--- config.mk ---
export PLATFORM = asap7
export DESIGN_NAME = rr_sel_arbiter
export DESIGN_NICKNAME = d
export VERILOG_FILES = /design/src/rtl/rr_sel_arbiter_pkg.sv /design/src/rtl/rr_sel_arbiter_pick4.sv /design/src/rtl/rr_sel_arbiter.sv
export SDC_FILE = /design/constraint.sdc
export NUM_CORES = 1
export LEC_CHECK = 0
export BUFFER_PORTS_ARGS = -buffer_cell BUFx3_ASAP7_75t_R
export CAP_MARGIN = 20
export CORE_ASPECT_RATIO = 2
export CORE_MARGIN = 1
export CORE_UTILIZATION = 23
export CORNER = TC
export CTS_CLUSTER_DIAMETER = 50
export DETAILED_ROUTE_END_ITERATION = 8
export SLEW_MARGIN = 20
export SYNTH_ARGS = -nofsm -noshare
export SYNTH_HDL_FRONTEND = slang
export SYNTH_SLANG_ARGS = --single-unit
--- constraint.sdc ---
# times in ps, capacitances in fF
create_clock -name clk -period 240 [get_ports clk]
set_clock_uncertainty 10 [all_clocks]
set_input_delay 36 -clock clk [delete_from_list [all_inputs] [get_ports clk]]
set_output_delay 36 -clock clk [all_outputs]
set_load 5 [all_outputs]
--- src/rtl/rr_sel_arbiter_pkg.sv ---
// Shared definitions for the round-robin select arbiter.
//   state_t : FSM state encoding (IDLE / GRANT)
//   NCH     : number of requesting channels
//   CH_W    : width of a channel index
//   onehot  : channel index -> one-hot grant vector
package rr_sel_arbiter_pkg;

    localparam int unsigned NCH  = 4;
    localparam int unsigned CH_W = 2;

    typedef enum logic {
        ST_IDLE  = 1'b0,
        ST_GRANT = 1'b1
    } state_t;

    function automatic logic [NCH-1:0] onehot(input logic [CH_W-1:0] idx);
        logic [NCH-1:0] v;
        v      = '0;
        v[idx] = 1'b1;
        return v;
    endfunction

endpackage

--- src/rtl/rr_sel_arbiter_pick4.sv ---
// Circular priority scan for four requesters.
// Ports:
//   req    [3:0] in  : request vector
//   last   [1:0] in  : index of the most recent owner
//   winner [1:0] out : first set request scanning last+1, last+2, last+3, last
//   any          out : at least one request is set
module rr_pick4
    import rr_sel_arbiter_pkg::*;
(
    input  logic [NCH-1:0]  req,
    input  logic [CH_W-1:0] last,
    output logic [CH_W-1:0] winner,
    output logic            any
);

    logic [CH_W-1:0] idx;
    logic            found;

    always_comb begin
        winner = '0;
        idx    = '0;
        found  = 1'b0;
        any    = |req;
        // Offset 4 wraps back onto last itself, so it is checked last.
        for (int unsigned i = 1; i <= NCH; i++) begin
            idx = last + CH_W'(i);
            if (!found && req[idx]) begin
                winner = idx;
                found  = 1'b1;
            end
        end
    end

endmodule

--- src/rtl/rr_sel_arbiter.sv ---
// Round-robin arbiter driving the 2-bit select of a 4:1 mux.
// Ports:
//   clk          in  : clock, rising edge
//   rst          in  : synchronous active-high reset
//   req    [3:0] in  : per-channel request (bit i = mux input i)
//   done         in  : owner finished; only looked at while granting
//   gnt    [3:0] out : registered one-hot grant, zero when idle
//   sel    [1:0] out : registered owner index, held through idle
//   busy         out : high while granting
//   timeout      out : one-cycle pulse when the hold limit forces release
module rr_sel_arbiter
    import rr_sel_arbiter_pkg::*;
#(
    parameter int unsigned MAX_HOLD = 16,
    parameter int unsigned CNT_W    = 5
) (
    input  logic            clk,
    input  logic            rst,
    input  logic [NCH-1:0]  req,
    input  logic            done,
    output logic [NCH-1:0]  gnt,
    output logic [CH_W-1:0] sel,
    output logic            busy,
    output logic            timeout
);

    localparam logic [CNT_W-1:0] HOLD_LAST =
        (MAX_HOLD == 0) ? '0 : CNT_W'(MAX_HOLD - 1);

    state_t          state_q, state_d;
    logic [NCH-1:0]  gnt_q, gnt_d;
    logic [CH_W-1:0] sel_q, sel_d;
    logic            busy_q, busy_d;
    logic            timeout_q, timeout_d;
    logic [CNT_W-1:0] hold_cnt_q, hold_cnt_d;
    logic [CH_W-1:0] last_q, last_d;

    logic [CH_W-1:0] winner;
    logic            any;
    logic            limit_hit;
    logic            release_now;

    rr_pick4 u_pick (
        .req    (req),
        .last   (last_q),
        .winner (winner),
        .any    (any)
    );

    always_comb begin
        state_d     = state_q;
        gnt_d       = gnt_q;
        sel_d       = sel_q;
        busy_d      = busy_q;
        timeout_d   = 1'b0;
        hold_cnt_d  = hold_cnt_q;
        last_d      = last_q;
        limit_hit   = (MAX_HOLD != 0) && (hold_cnt_q == HOLD_LAST);
        release_now = 1'b0;

        unique case (state_q)
            ST_IDLE: begin
                if (any) begin
                    state_d    = ST_GRANT;
                    gnt_d      = onehot(winner);
                    sel_d      = winner;
                    busy_d     = 1'b1;
                    hold_cnt_d = '0;
                end
            end
            ST_GRANT: begin
                release_now = done || !req[sel_q] || limit_hit;
                if (release_now) begin
                    state_d   = ST_IDLE;
                    gnt_d     = '0;
                    busy_d    = 1'b0;
                    last_d    = sel_q;
                    // done and a dropped request both take precedence over the limit.
                    timeout_d = limit_hit && !done && req[sel_q];
                end else begin
                    hold_cnt_d = hold_cnt_q + CNT_W'(1);
                end
            end
            default: state_d = ST_IDLE;
        endcase
    end

    always_ff @(posedge clk) begin
        if (rst) begin
            state_q    <= ST_IDLE;
            gnt_q      <= '0;
            sel_q      <= '0;
            busy_q     <= 1'b0;
            timeout_q  <= 1'b0;
            hold_cnt_q <= '0;
            last_q     <= CH_W'(NCH - 1);
        end else begin
            state_q    <= state_d;
            gnt_q      <= gnt_d;
            sel_q      <= sel_d;
            busy_q     <= busy_d;
            timeout_q  <= timeout_d;
            hold_cnt_q <= hold_cnt_d;
            last_q     <= last_d;
        end
    end

    assign gnt     = gnt_q;
    assign sel     = sel_q;
    assign busy    = busy_q;
    assign timeout = timeout_q;

endmodule
# Word level (Yosys, flattened, before mapping)
# Cells that the tools add are included.
# classes
n_eq_ne	4
bitwise_logic	2
add_sub_neg	4
order_cmp	7
n_reduce_logical	19
n_mux	31
# ops
op	n
2-bit by 3-bit less-than comparator with 1-bit output, second input constant	6
1-bit 2-to-1 mux	13
1-bit binary-select mux with 2-bit select	5
5-bit 2-to-1 mux	2
5-bit one-hot mux with 2 select lines	1
2-bit 2-to-1 mux	4
4-bit 2-to-1 mux	2
4-bit one-hot mux with 2 select lines	1
2-bit AND reduction	4
1-bit logical AND	6
5-bit by 1-bit adder with 5-bit output, second input constant	1
5-bit by 4-bit == test with 1-bit output, second input constant	1
1-bit zero test	5
2-bit adder, second input constant	2
2-bit inequality test, second input constant	2
1-bit one-hot mux with 2 select lines	2
4-bit OR reduction	1
3-bit OR reduction	1
2-bit by 1-bit adder with 2-bit output, second input constant	1
1-bit demux with 2-bit select	1
2-bit by 1-bit greater-or-equal comparator with 1-bit output, second input constant	1
1-bit logical OR	2
2-bit by 1-bit inequality test with 1-bit output, second input constant	1
1-bit NOT	2
# totals
ff_bits	16
out_inout_bits	8
word_cells	74

# Longest topological paths before layout
# Gate-level depths: netlist (run 1).
# depth
depth_word	19
ltp_mapped	6
depth_no_buf	5

# By module
# A second synthesis (run 1) with hierarchy kept.
# unflattened
hier_cells	127
hier_area_um2	14.624
# by_module_without_submodules
module	area_per_inst_um2	instances	cells_each
rr_sel_arbiter	13.326	1	111
rr_pick4	1.298	1	16

# Worst setup path after synthesis (run 1)
# OpenSTA, ideal clock, no wires.
# synth_timing
path_kind	register to register
from	register sel_q[0] (netlist: sel[0])
to	register gnt_q[2] (netlist: gnt[2])
n_path_buf	1
stages_incl_launch_ff	7
setup_time_ps	6.4
arrival_ps	224.0
synth_period_minus_slack_ps	240.4
required_time_ps	223.6
setup_slack_ps	-0.4
path_cell_list	DFFHQNx1 -> INVx2 -> AO21x1 -> AO22x2 -> BUFx6f -> AO22x2 -> AO32x1
# synth_between
elab_chain_len	7
# synth_rtl
element	line_no	rtl
from (decl)	rr_sel_arbiter.sv:32	logic [CH_W-1:0] sel_q, sel_d;
from (signal assigned)	rr_sel_arbiter.sv:100	sel_q <= sel_d;
1-bit binary-select mux with 2-bit select	rr_sel_arbiter.sv:72	release_now = done || !req[sel_q] || limit_hit;
1-bit 2-to-1 mux (not written as such)	rr_sel_arbiter.sv:72	
1-bit zero test	rr_sel_arbiter.sv:72	
1-bit logical OR (2 in series)	rr_sel_arbiter.sv:72	
2-bit by 1-bit inequality test with 1-bit output (no source line)	n/a	
2-bit AND reduction (no source line)	n/a	
to (signal assigned)	rr_sel_arbiter.sv:99	gnt_q <= gnt_d;
to (decl)	rr_sel_arbiter.sv:31	logic [NCH-1:0] gnt_q, gnt_d;
# Every way passes these cells. The select of a mux whose other input is x is not followed.
# A chain may end at the register's enable or synchronous reset.

# Final worst setup path (run 1)
# layout_timing
from	register sel_q[0] (netlist: sel[0])
to	register gnt_q[3] (netlist: gnt[3])
# Same word-level chain as after synthesis.

==> flow_summary.json, run 1 <==
{
  "ys_top_cells_by_area": "DFFHQNx1, INVx1, AO21x1",
  "async_flop_share": 0,
  "overflow": 0,
  "synth_cell_types": 28,
  "final_cell_mix": "BUFx3, INVx1, DFFHQNx1",
  "critPathMaxFanout": 8,
  "finalWirelength_um": 300,
  "critPathRequiredTime_ps": 276,
  "fin_nets": 149,
  "final_area_um2": 18.6,
  "grt_pass1_vias": 1080,
  "fin_crit_ps": 240,
  "critPathCaptureType": "register",
  "synth_top_flop_cell": "DFFHQNx1",
  "wl_m4_um": 8,
  "max_cap_viol_count": 0,
  "drc": 0,
  "finalCritPeriodShare": 1.00,
  "viasPerCell": 4.91,
  "ys_ff_latch": 16,
  "setup_ws_ps": -0.0818,
  "tightest_slew_ps": 92.7,
  "rsz0062_at_grt": "true",
  "layout_commonest_cell": "BUFx3",
  "grt_max_degree": 14,
  "crit_arrival_ps": 276,
  "fin_util": 0.315,
  "drtIter0Drc": 25,
  "power_leakage_nw": 15.2,
  "diodes": 0,
  "tritoncts": "built",
  "postSynthCellCount": 115,
  "clkTransAtPathRegs_ps": 19,
  "clock_path_buffers": 2,
  "yosys.area.top_type": "DFFHQNx1",
  "seq_area_frac_synth": 0.335,
  "coreArea_um2": 58.9,
  "whs_ps": 13.3,
  "violations": "negative setup slack",
  "ios": 15,
  "slew_violations": 0,
  "fill_cells": 296,
  "root_buffer": "BUFx4",
  "fmax_ghz": 4.17,
  "status": "finished with violations",
  "syn-num-nets": 122,
  "powerDensity_mw_per_mm2": 11300,
  "die_w_um": 7.50,
  "hold_viol": 0,
  "m2Wirelength_um": 91,
  "dp_hpwl_um": 254,
  "clock_latency_ps": 50,
  "firstDrtPassIters": 2,
  "grt_pass1_wl_um": 467,
  "rows": 40,
  "placed_area_um2": 17.9,
  "cts.sinks": 16,
  "postSynthAreaPerCell_um2": 0.121,
  "path_class": "register to register",
  "route.m3.wl_um": 190,
  "drive_gt1_frac": 0.393,
  "routedWlPerCell_um": 1.36,
  "die_area_um2": 97.5,
  "synth_area_um2": 13.9,
  "start_kind": "register",
  "synth_top_cell_area_share": 0.335,
  "place_congestion": 0.477,
  "grt_use_total": 0.0381,
  "ctsHoldBuffers": 0,
  "ant_nets": 0,
  "maxSlewHeadroom": 0.710,
  "min_path_type": "primary input to register",
  "cts_max_level": 1,
  "die-height_um": 13.0,
  "numCtsBuffers": 3,
  "vias": 1080,
  "setup_violations": 1,
  "yosysWarnings": 1,
  "peakVddDrop_mv": 3.50,
  "io_buffers": 14,
  "initial_core_util": 0.236,
  "area_growth_pct": 33.3
}
==> critical path, cell delays in order, from the launching register on <==
cell and delay, ps:
DFFHQNx1 65, AND2x2 29, AO21x1 26, AO22x2 39, AO22x2 36, AO32x1 29
==> logic make-up after synthesis <==
group                  Yosys count  synth area share
AND/OR/NAND/NOR                 39             0.268
AO/OA/AOI/OAI                   33             0.293
buffers and inverters           27             0.104
flip-flops                      16             0.335
==> layout make-up <==
| class | instances | area [µm²] | share of cell area |
|---|---|---|---|
| well taps | 80 | 2.33 | 0.126 |
| inverters | 22 | 1.01 | 0.0542 |
| flip-flops and latches | 16 | 4.68 | 0.252 |
| multi-input cells | 72 | 7.81 | 0.421 |
| repair buffers | 27 | 2.42 | 0.130 |
| clock buffers | 3 | 0.306 | 0.0165 |
==> metal layers <==
metal / GRT usage / share of wire / vias up
M4: 0.00750 / 0.027 / 15
M1: - / - / 453
M2: 0.0541 / 0.30 / 580
M3: 0.102 / 0.63 / 32
M6: 0 / 0 / 0
M5: 0.0161 / 0.033 / 0
M7: 0 / 0 / -
==> registers in the layout, summed over array words and instances (netlist names) <==
register	cells
busy	1
last_q	2
hold_cnt_q	5
state_q	1
sel	2
gnt	4
timeout	1
==> synth_stat cells (all sizes together) (3+ instances only) <==
library cell	number
NAND2	8
DFFHQN	16
OR4	3
OA211	4
OA21	5
BUF	5
AO21	8
AO22	3
INV	22
AO32	6
AND2	8
NOR2	8
AND3	6
==> worst paths after layout <==
check | start | to | slack, ps | depth (start not counted)
min reg2reg | hold_cnt_q[4]$_SDFFE_PP0P_ | hold_cnt_q[4]$_SDFFE_PP0P_ | 49 | 1
max | sel[0]$_SDFFE_PP0P_ | gnt[3]$_SDFFE_PP0P_ | -0.08 | 5
min | rst | busy$_SDFFE_PP0P_ | 13 | 3
max reg2reg | sel[0]$_SDFFE_PP0P_ | gnt[3]$_SDFFE_PP0P_ | -0.08 | 5
==> metrics by stage <==
| stage | total power [mW] | cells | worst slack [ps] | setup TNS (ps) |
|---|---|---|---|---|
| floorplan | 0.146 | 115 | 0.0670 | 0 |
| global placement | 0.163 | 214 | -2.26 | -2.26 |
| detailed placement | 0.163 | 214 | -1.83 | -1.83 |
| CTS | 0.210 | 218 | 0.213 | 0 |
| global route | 0.217 | 220 | -5.17 | -24.4 |
| finish | 0.210 | 220 | -0.0818 | -0.0818 |
==> timing repair <==
action                     4_1_cts  5_1_grt
setup buffers                    1        2
resized for setup                0        2
pin swaps                        1        8
setup endpoints to repair        3        7
==> power by group <==
group / internal, mW / switching [mW]
logic: 0.0332 / 0.0361
clock network: 0.0227 / 0.0239
registers: 0.0878 / 0.00628
total: 0.144 / 0.0663
Power figures use the tool's default switching activity.
==> run 2, diff against run 1 <==
Settings changed: BUFFER_PORTS_ARGS -buffer_cell BUFx3_ASAP7_75t_R to unset, DONT_BUFFER_PORTS set to 1.
==> run 2 against run 1 <==
Compared with the run above: the flow now finishes without violations; sequential share of layout area up 1.3 points; die area unchanged; via count shrank 0.74%; cell area fell by 4.8%; sequential power shrank 1%; first-iteration DRC count increased by 140%; final cell count fell by 5.0%; routed wire length is 9.3% higher; worst setup slack gained 3.4 ps; combinational power is 6.8% lower; non-clock buffer count fell by 13; highest routed layer unchanged.
==> flow_summary.json, run 2 (synthesized netlist as in run 1, its figures left out) <==
{
  "clock_path_buffers": 2,
  "m2Wirelength_um": 86,
  "max_stage_delay_ps": 65,
  "rsz0062_at_grt": "true",
  "path_cells": "AND2x2, AO21x2, AO22x2, AO22x2, AO32x1",
  "rows": 40,
  "power.total_uw": 214,
  "clockPowerShare": 0.262,
  "clock_latency_ps": 50,
  "finalWirelength_um": 328,
  "cp_common_cell": "AO22x2",
  "route.m3.wl_um": 210,
  "cp_num_cells": 5,
  "tritoncts": "built",
  "powerDensity_mw_per_mm2": 12100,
  "maxSlewHeadroom": 0.710,
  "firstDrtPassIters": 2,
  "crit_arrival_ps": 274,
  "die_area_um2": 97.5,
  "cts.sinks": 16,
  "diodes": 0,
  "final.setup.tns_ps": 0,
  "vias": 1072,
  "max_cap_viol_count": 0,
  "drc": 0,
  "overflow": 0,
  "die-height_um": 13.0,
  "largest_reg_flops": 5,
  "area_growth_pct": 26.9,
  "fmax_ghz": 4.23,
  "dp_hpwl_um": 257,
  "ios": 15,
  "cpLargestDelayFamily": "compound AO/OA/AOI/OAI gates",
  "hold_depth": 2,
  "switching_share": 0.312,
  "path_class": "register to register",
  "start_kind": "register",
  "fin_util": 0.300,
  "routedWlPerCell_um": 1.57,
  "fill_cells": 310,
  "fin_nets": 137,
  "crit_buf_inv": 0,
  "ant_nets": 0,
  "root_buffer": "BUFx4",
  "status": "finished, final reports clean",
  "io_buffers": 0,
  "die_w_um": 7.50,
  "min_path_type": "primary input to register",
  "largest_register": "hold_cnt_q",
  "place_congestion": 0.478,
  "drive_gt1_frac": 0.341,
  "clkTransAtPathRegs_ps": 20,
  "grt_pass1_vias": 1065,
  "p_int_uw": 147,
  "pwr-share-seq": 0.436,
  "drtIter0Drc": 59,
  "comb_power_share": 0.302,
  "power_leakage_nw": 13.6,
  "grt_use_total": 0.0429,
  "initial_core_util": 0.236,
  "finalCritPeriodShare": 0.986,
  "critPathMaxFanout": 5,
  "slew_violations": 0,
  "wl_m4_um": 20,
  "critPathCaptureType": "register",
  "hold_viol": 0,
  "reg2regPathDepth": 5,
  "setup_violations": 0,
  "cts_max_level": 1,
  "grt_pass1_wl_um": 514,
  "numCtsBuffers": 3,
  "crit_slowest_cell": "DFFHQNx1",
  "fin_crit_ps": 237,
  "critPathRequiredTime_ps": 277,
  "netSwitchingPower_uw": 66.7,
  "tightest_slew_ps": 92.7,
  "final_cell_mix": "INVx1, DFFHQNx1, BUFx3, NAND2x1, NOR2x1",
  "viasPerCell": 5.13,
  "layout_commonest_cell": "INVx1",
  "grt_max_degree": 14,
  "peakVddDrop_mv": 5.54,
  "coreArea_um2": 58.9
}
-- run 2: cell count changes in the layout (fill, tap and decap cells not counted), sizes merged --
cell  previous run  this run
AO22             3         4
BUF             30        18
-- run 2: final timing paths --
path                                            end                 from  slack, ps
worst max register to register  gnt[2]$_SDFFE_PP0P_  sel[0]$_SDFFE_PP0P_          3
worst max-delay path            gnt[2]$_SDFFE_PP0P_  sel[0]$_SDFFE_PP0P_          3
worst min register to register    busy$_SDFFE_PP0P_    busy$_SDFFE_PP0P_         50
worst min-delay path              busy$_SDFFE_PP0P_                  rst          3
-- run 2: stage by stage --
step | setup slack [ps] | hold slack, ps | area [µm²] | instances
final | 3.32 | 3.14 | 17.7 | 209
after global routing | -1.86 | 2.96 | 17.7 | 209
after CTS | 0.884 | 2.18 | 17.4 | 207
after detailed placement | -4.83 | 24.0 | 16.7 | 200
after global placement | -5.11 | 23.9 | 16.7 | 200
after floorplan | 0.0670 | 45.4 | 13.9 | 115
-- run 2: power by group through the flow --
| stage | combinational (mW) | sequential [mW] | clock (mW) |
|---|---|---|---|
| final | 0.0646 | 0.0932 | 0.0560 |
| after global routing | 0.0673 | 0.0935 | 0.0600 |
| after CTS | 0.0611 | 0.0937 | 0.0578 |
| after detailed placement | 0.0574 | 0.0968 | 0 |
| after global placement | 0.0574 | 0.0967 | 0 |
| after floorplan | 0.0510 | 0.0950 | 0 |
-- run 2: repair_timing --
action / 4_1_cts / 5_1_grt
pin swaps: 1 / 4
cloned: 1 / 0
hold endpoints to repair: 9 / 0
endpoints found under the setup margin: 4 / 5
setup buffers: 1 / 2
hold buffers: 1 / 0
gates resized for setup: 1 / 2
-- run 2: cell type report --
cell class	instances	area, µm²	share of cell area
clock buffers	4	0.423	0.0239
inverters	22	0.991	0.0561
multi-input cells	73	7.98	0.451
flip-flops and latches	16	4.68	0.265
well taps	80	2.33	0.132
repair buffers	14	1.27	0.0718
-- run 2: metal layers --
layer	track usage	part of all wire
M2	0.0565	0.26
M3	0.118	0.64
M4	0.0142	0.061
M5	0.0136	0.034
M6	0	0
M7	0	0
==> run 3, diff against run 2 <==
Settings changed: SYNTH_HIERARCHICAL set to 1, SYNTH_MINIMUM_KEEP_SIZE set to 0.
Clock period 240 ps to 250 ps, I/O delays scaled along.
==> run 3 against run 2 <==
Compared with the run above: the flow now finishes with violations (negative hold slack, negative setup slack); first-iteration DRC count decreased by 75%; count of clock-buffer cells in the layout is the same; routed wire length fell by 8.8%; sequential share of layout area down 2.1 points; critical path type unchanged.
==> flow_summary.json, run 3 <==
{
  "status": "finished with violations",
  "violations": "negative hold slack, negative setup slack",
  "root_buffer": "BUFx4",
  "diodes": 0,
  "initial_core_util": 0.238,
  "clockPowerShare": 0.266,
  "ant_nets": 0,
  "clkTransAtPathRegs_ps": 21,
  "grt_pass1_vias": 1141,
  "yosys.area.top_type": "DFFHQNx1",
  "grt_max_degree": 16,
  "placed_cells": 224,
  "ys_ff_latch": 16,
  "async_flop_share": 0,
  "postSynthAreaPerCell_um2": 0.115,
  "hold_viol": 6,
  "clock_path_buffers": 2,
  "p_int_uw": 143,
  "area_growth_pct": 30.9,
  "synth_top_flop_cell": "DFFHQNx1",
  "dpl_worst_slack_ps": -30.1,
  "stdcell_count": 232,
  "path_class": "register to register",
  "setup_ws_ps": -27.1,
  "vias": 1173,
  "fin_crit_ps": 277,
  "max_cap_viol_count": 0,
  "die_area_um2": 101,
  "numCtsBuffers": 3,
  "cts.sinks": 16,
  "drc": 0,
  "synth_area_um2": 14.6,
  "clock_latency_ps": 51,
  "cts_max_level": 1,
  "grt_use_total": 0.0366,
  "finalWirelength_um": 299,
  "fill_cells": 325,
  "final_cell_mix": "BUFx3, INVx1, DFFHQNx1, NAND2x1",
  "viasPerCell": 5.06,
  "synthTopCellsByCount": "INVx1, DFFHQNx1, NAND2x1",
  "coreArea_um2": 61.6,
  "synth_top_cell_area_share": 0.319,
  "ys_top_cells_by_area": "DFFHQNx1, INVx1, NAND2x1",
  "drtIter0Drc": 15,
  "finalCritPeriodShare": 1.11,
  "comb_power_share": 0.312,
  "postSynthCellCount": 127,
  "ctsHoldBuffers": 1,
  "multi_input_area_um2": 8.37,
  "firstDrtPassIters": 2,
  "setup_violations": 4,
  "yosysWarnings": 33,
  "grt_pass1_wl_um": 487,
  "switching_share": 0.302,
  "critPathRequiredTime_ps": 280,
  "rsz0062_at_grt": "true",
  "die-height_um": 13.3,
  "slew_violations": 0,
  "critPathMaxFanout": 5,
  "place_congestion": 0.529,
  "peakVddDrop_mv": 2.85,
  "io_buffers": 0,
  "final_area_um2": 19.1,
  "drive_gt1_frac": 0.373,
  "fmax_ghz": 3.61,
  "seq_area_frac_synth": 0.319,
  "fin_nets": 158,
  "crit_arrival_ps": 307,
  "syn-num-nets": 134,
  "rows": 41,
  "largest_register": "hold_cnt_q",
  "min_path_type": "primary input to register",
  "routedWlPerCell_um": 1.29,
  "pwr-share-seq": 0.422,
  "maxSlewHeadroom": 0.781,
  "layout.area.seq_um2": 4.67,
  "final.setup.tns_ps": -94.7,
  "powerDensity_mw_per_mm2": 10700,
  "start_kind": "register",
  "overflow": 0,
  "dp_hpwl_um": 242,
  "tightest_slew_ps": 70.1,
  "whs_ps": -29.2,
  "tritoncts": "built",
  "netSwitchingPower_uw": 61.8,
  "critPathCaptureType": "register",
  "layout_commonest_cell": "BUFx3",
  "placed_area_um2": 18.4,
  "die_w_um": 7.64,
  "synth_cell_types": 29,
  "rrSetupSlack_ps": -27,
  "ios": 15,
  "yosysMostFrequentCell": "INVx1",
  "power_leakage_nw": 16.3,
  "largest_reg_flops": 5
}
run 3: cell types whose count changed after synthesis, sizes merged, moves of 3 or more:
cell | previous run | this run
AO32 | 6 | 2
OAI21 | 0 | 4
OR3 | 1 | 9
INV | 22 | 26
NAND2 | 8 | 11
AOI21 | 0 | 3
AND4 | 1 | 4
NOR2 | 8 | 3
run 3: area by class of cell:
class | count | share of cell area
Sequential cell | 16 | 0.244
Timing Repair Buffer | 24 | 0.109
Inverter | 26 | 0.0632
Clock buffer | 4 | 0.0221
Multi-Input combinational cell | 80 | 0.437
Tap cell | 82 | 0.125
run 3: cell families after synthesis:
| group | synth area share |
|---|---|
| flops | 0.319 |
| compound gates | 0.261 |
| xor+xnor | 0.0110 |
| buf+inv | 0.112 |
| simple gates | 0.297 |
run 3: worst paths after layout:
| kind | start | endpoint | cells after the start |
|---|---|---|---|
| worst max-delay path | last_q[1]$_SDFFE_PP1P_ | gnt[3]$_SDFFE_PP0P_ | 8 |
| worst min-delay path | rst | hold_cnt_q[1]$_SDFFE_PP0P_ | 1 |
| worst max register to register | last_q[1]$_SDFFE_PP1P_ | gnt[3]$_SDFFE_PP0P_ | 8 |
| worst min register to register | gnt[0]$_SDFFE_PP0P_ | gnt[0]$_SDFFE_PP0P_ | 1 |
run 3: power by group through the flow:
| stage | Combinational, mW | Sequential, mW | Clock [mW] |
|---|---|---|---|
| 4_1_cts | 0.0630 | 0.0866 | 0.0545 |
| 3_5_place_dp | 0.0603 | 0.0897 | 0 |
| 6_report | 0.0640 | 0.0864 | 0.0546 |
| 2_1_floorplan | 0.0486 | 0.0899 | 0 |
| 3_3_place_gp | 0.0601 | 0.0896 | 0 |
| 5_1_grt | 0.0672 | 0.0868 | 0.0563 |
run 3: what timing repair did:
action / 4_1_cts / 5_1_grt
cloned: 0 / 0
pin swaps: 4 / 2
setup buffers: 2 / 1
endpoints found under the setup margin: 7 / 4
endpoints found under the hold margin: 8 / 5
resized for setup: 2 / 0
run 3: metrics by stage:
step	utilization	power, mW
6_report	0.311	0.205
5_1_grt	0.311	0.210
4_1_cts	0.309	0.204
3_5_place_dp	0.298	0.150
3_3_place_gp	0.298	0.150
2_1_floorplan	-	0.138
run 3: critical path, stage by stage, from the launching register on:
cell and delay (ps):
DFFHQNx1 59, INVx2 19, INVx2 11, OR3x1 28, OA211x2 36, AOI21x1 21
AND4x1 37, OA21x2 23, OA21x2 21
run 3: routing by layer:
layer  vias up  part of all wire  wire, µm  global-route usage
M1         481                 -         -                   -
M2         638              0.31        93              0.0578
M4           8             0.043        13             0.00488
M7           -                 0         0                   0
M5           0             0.047        14              0.0201
M3          46              0.59       177              0.0907
M6           0                 0         0                   0
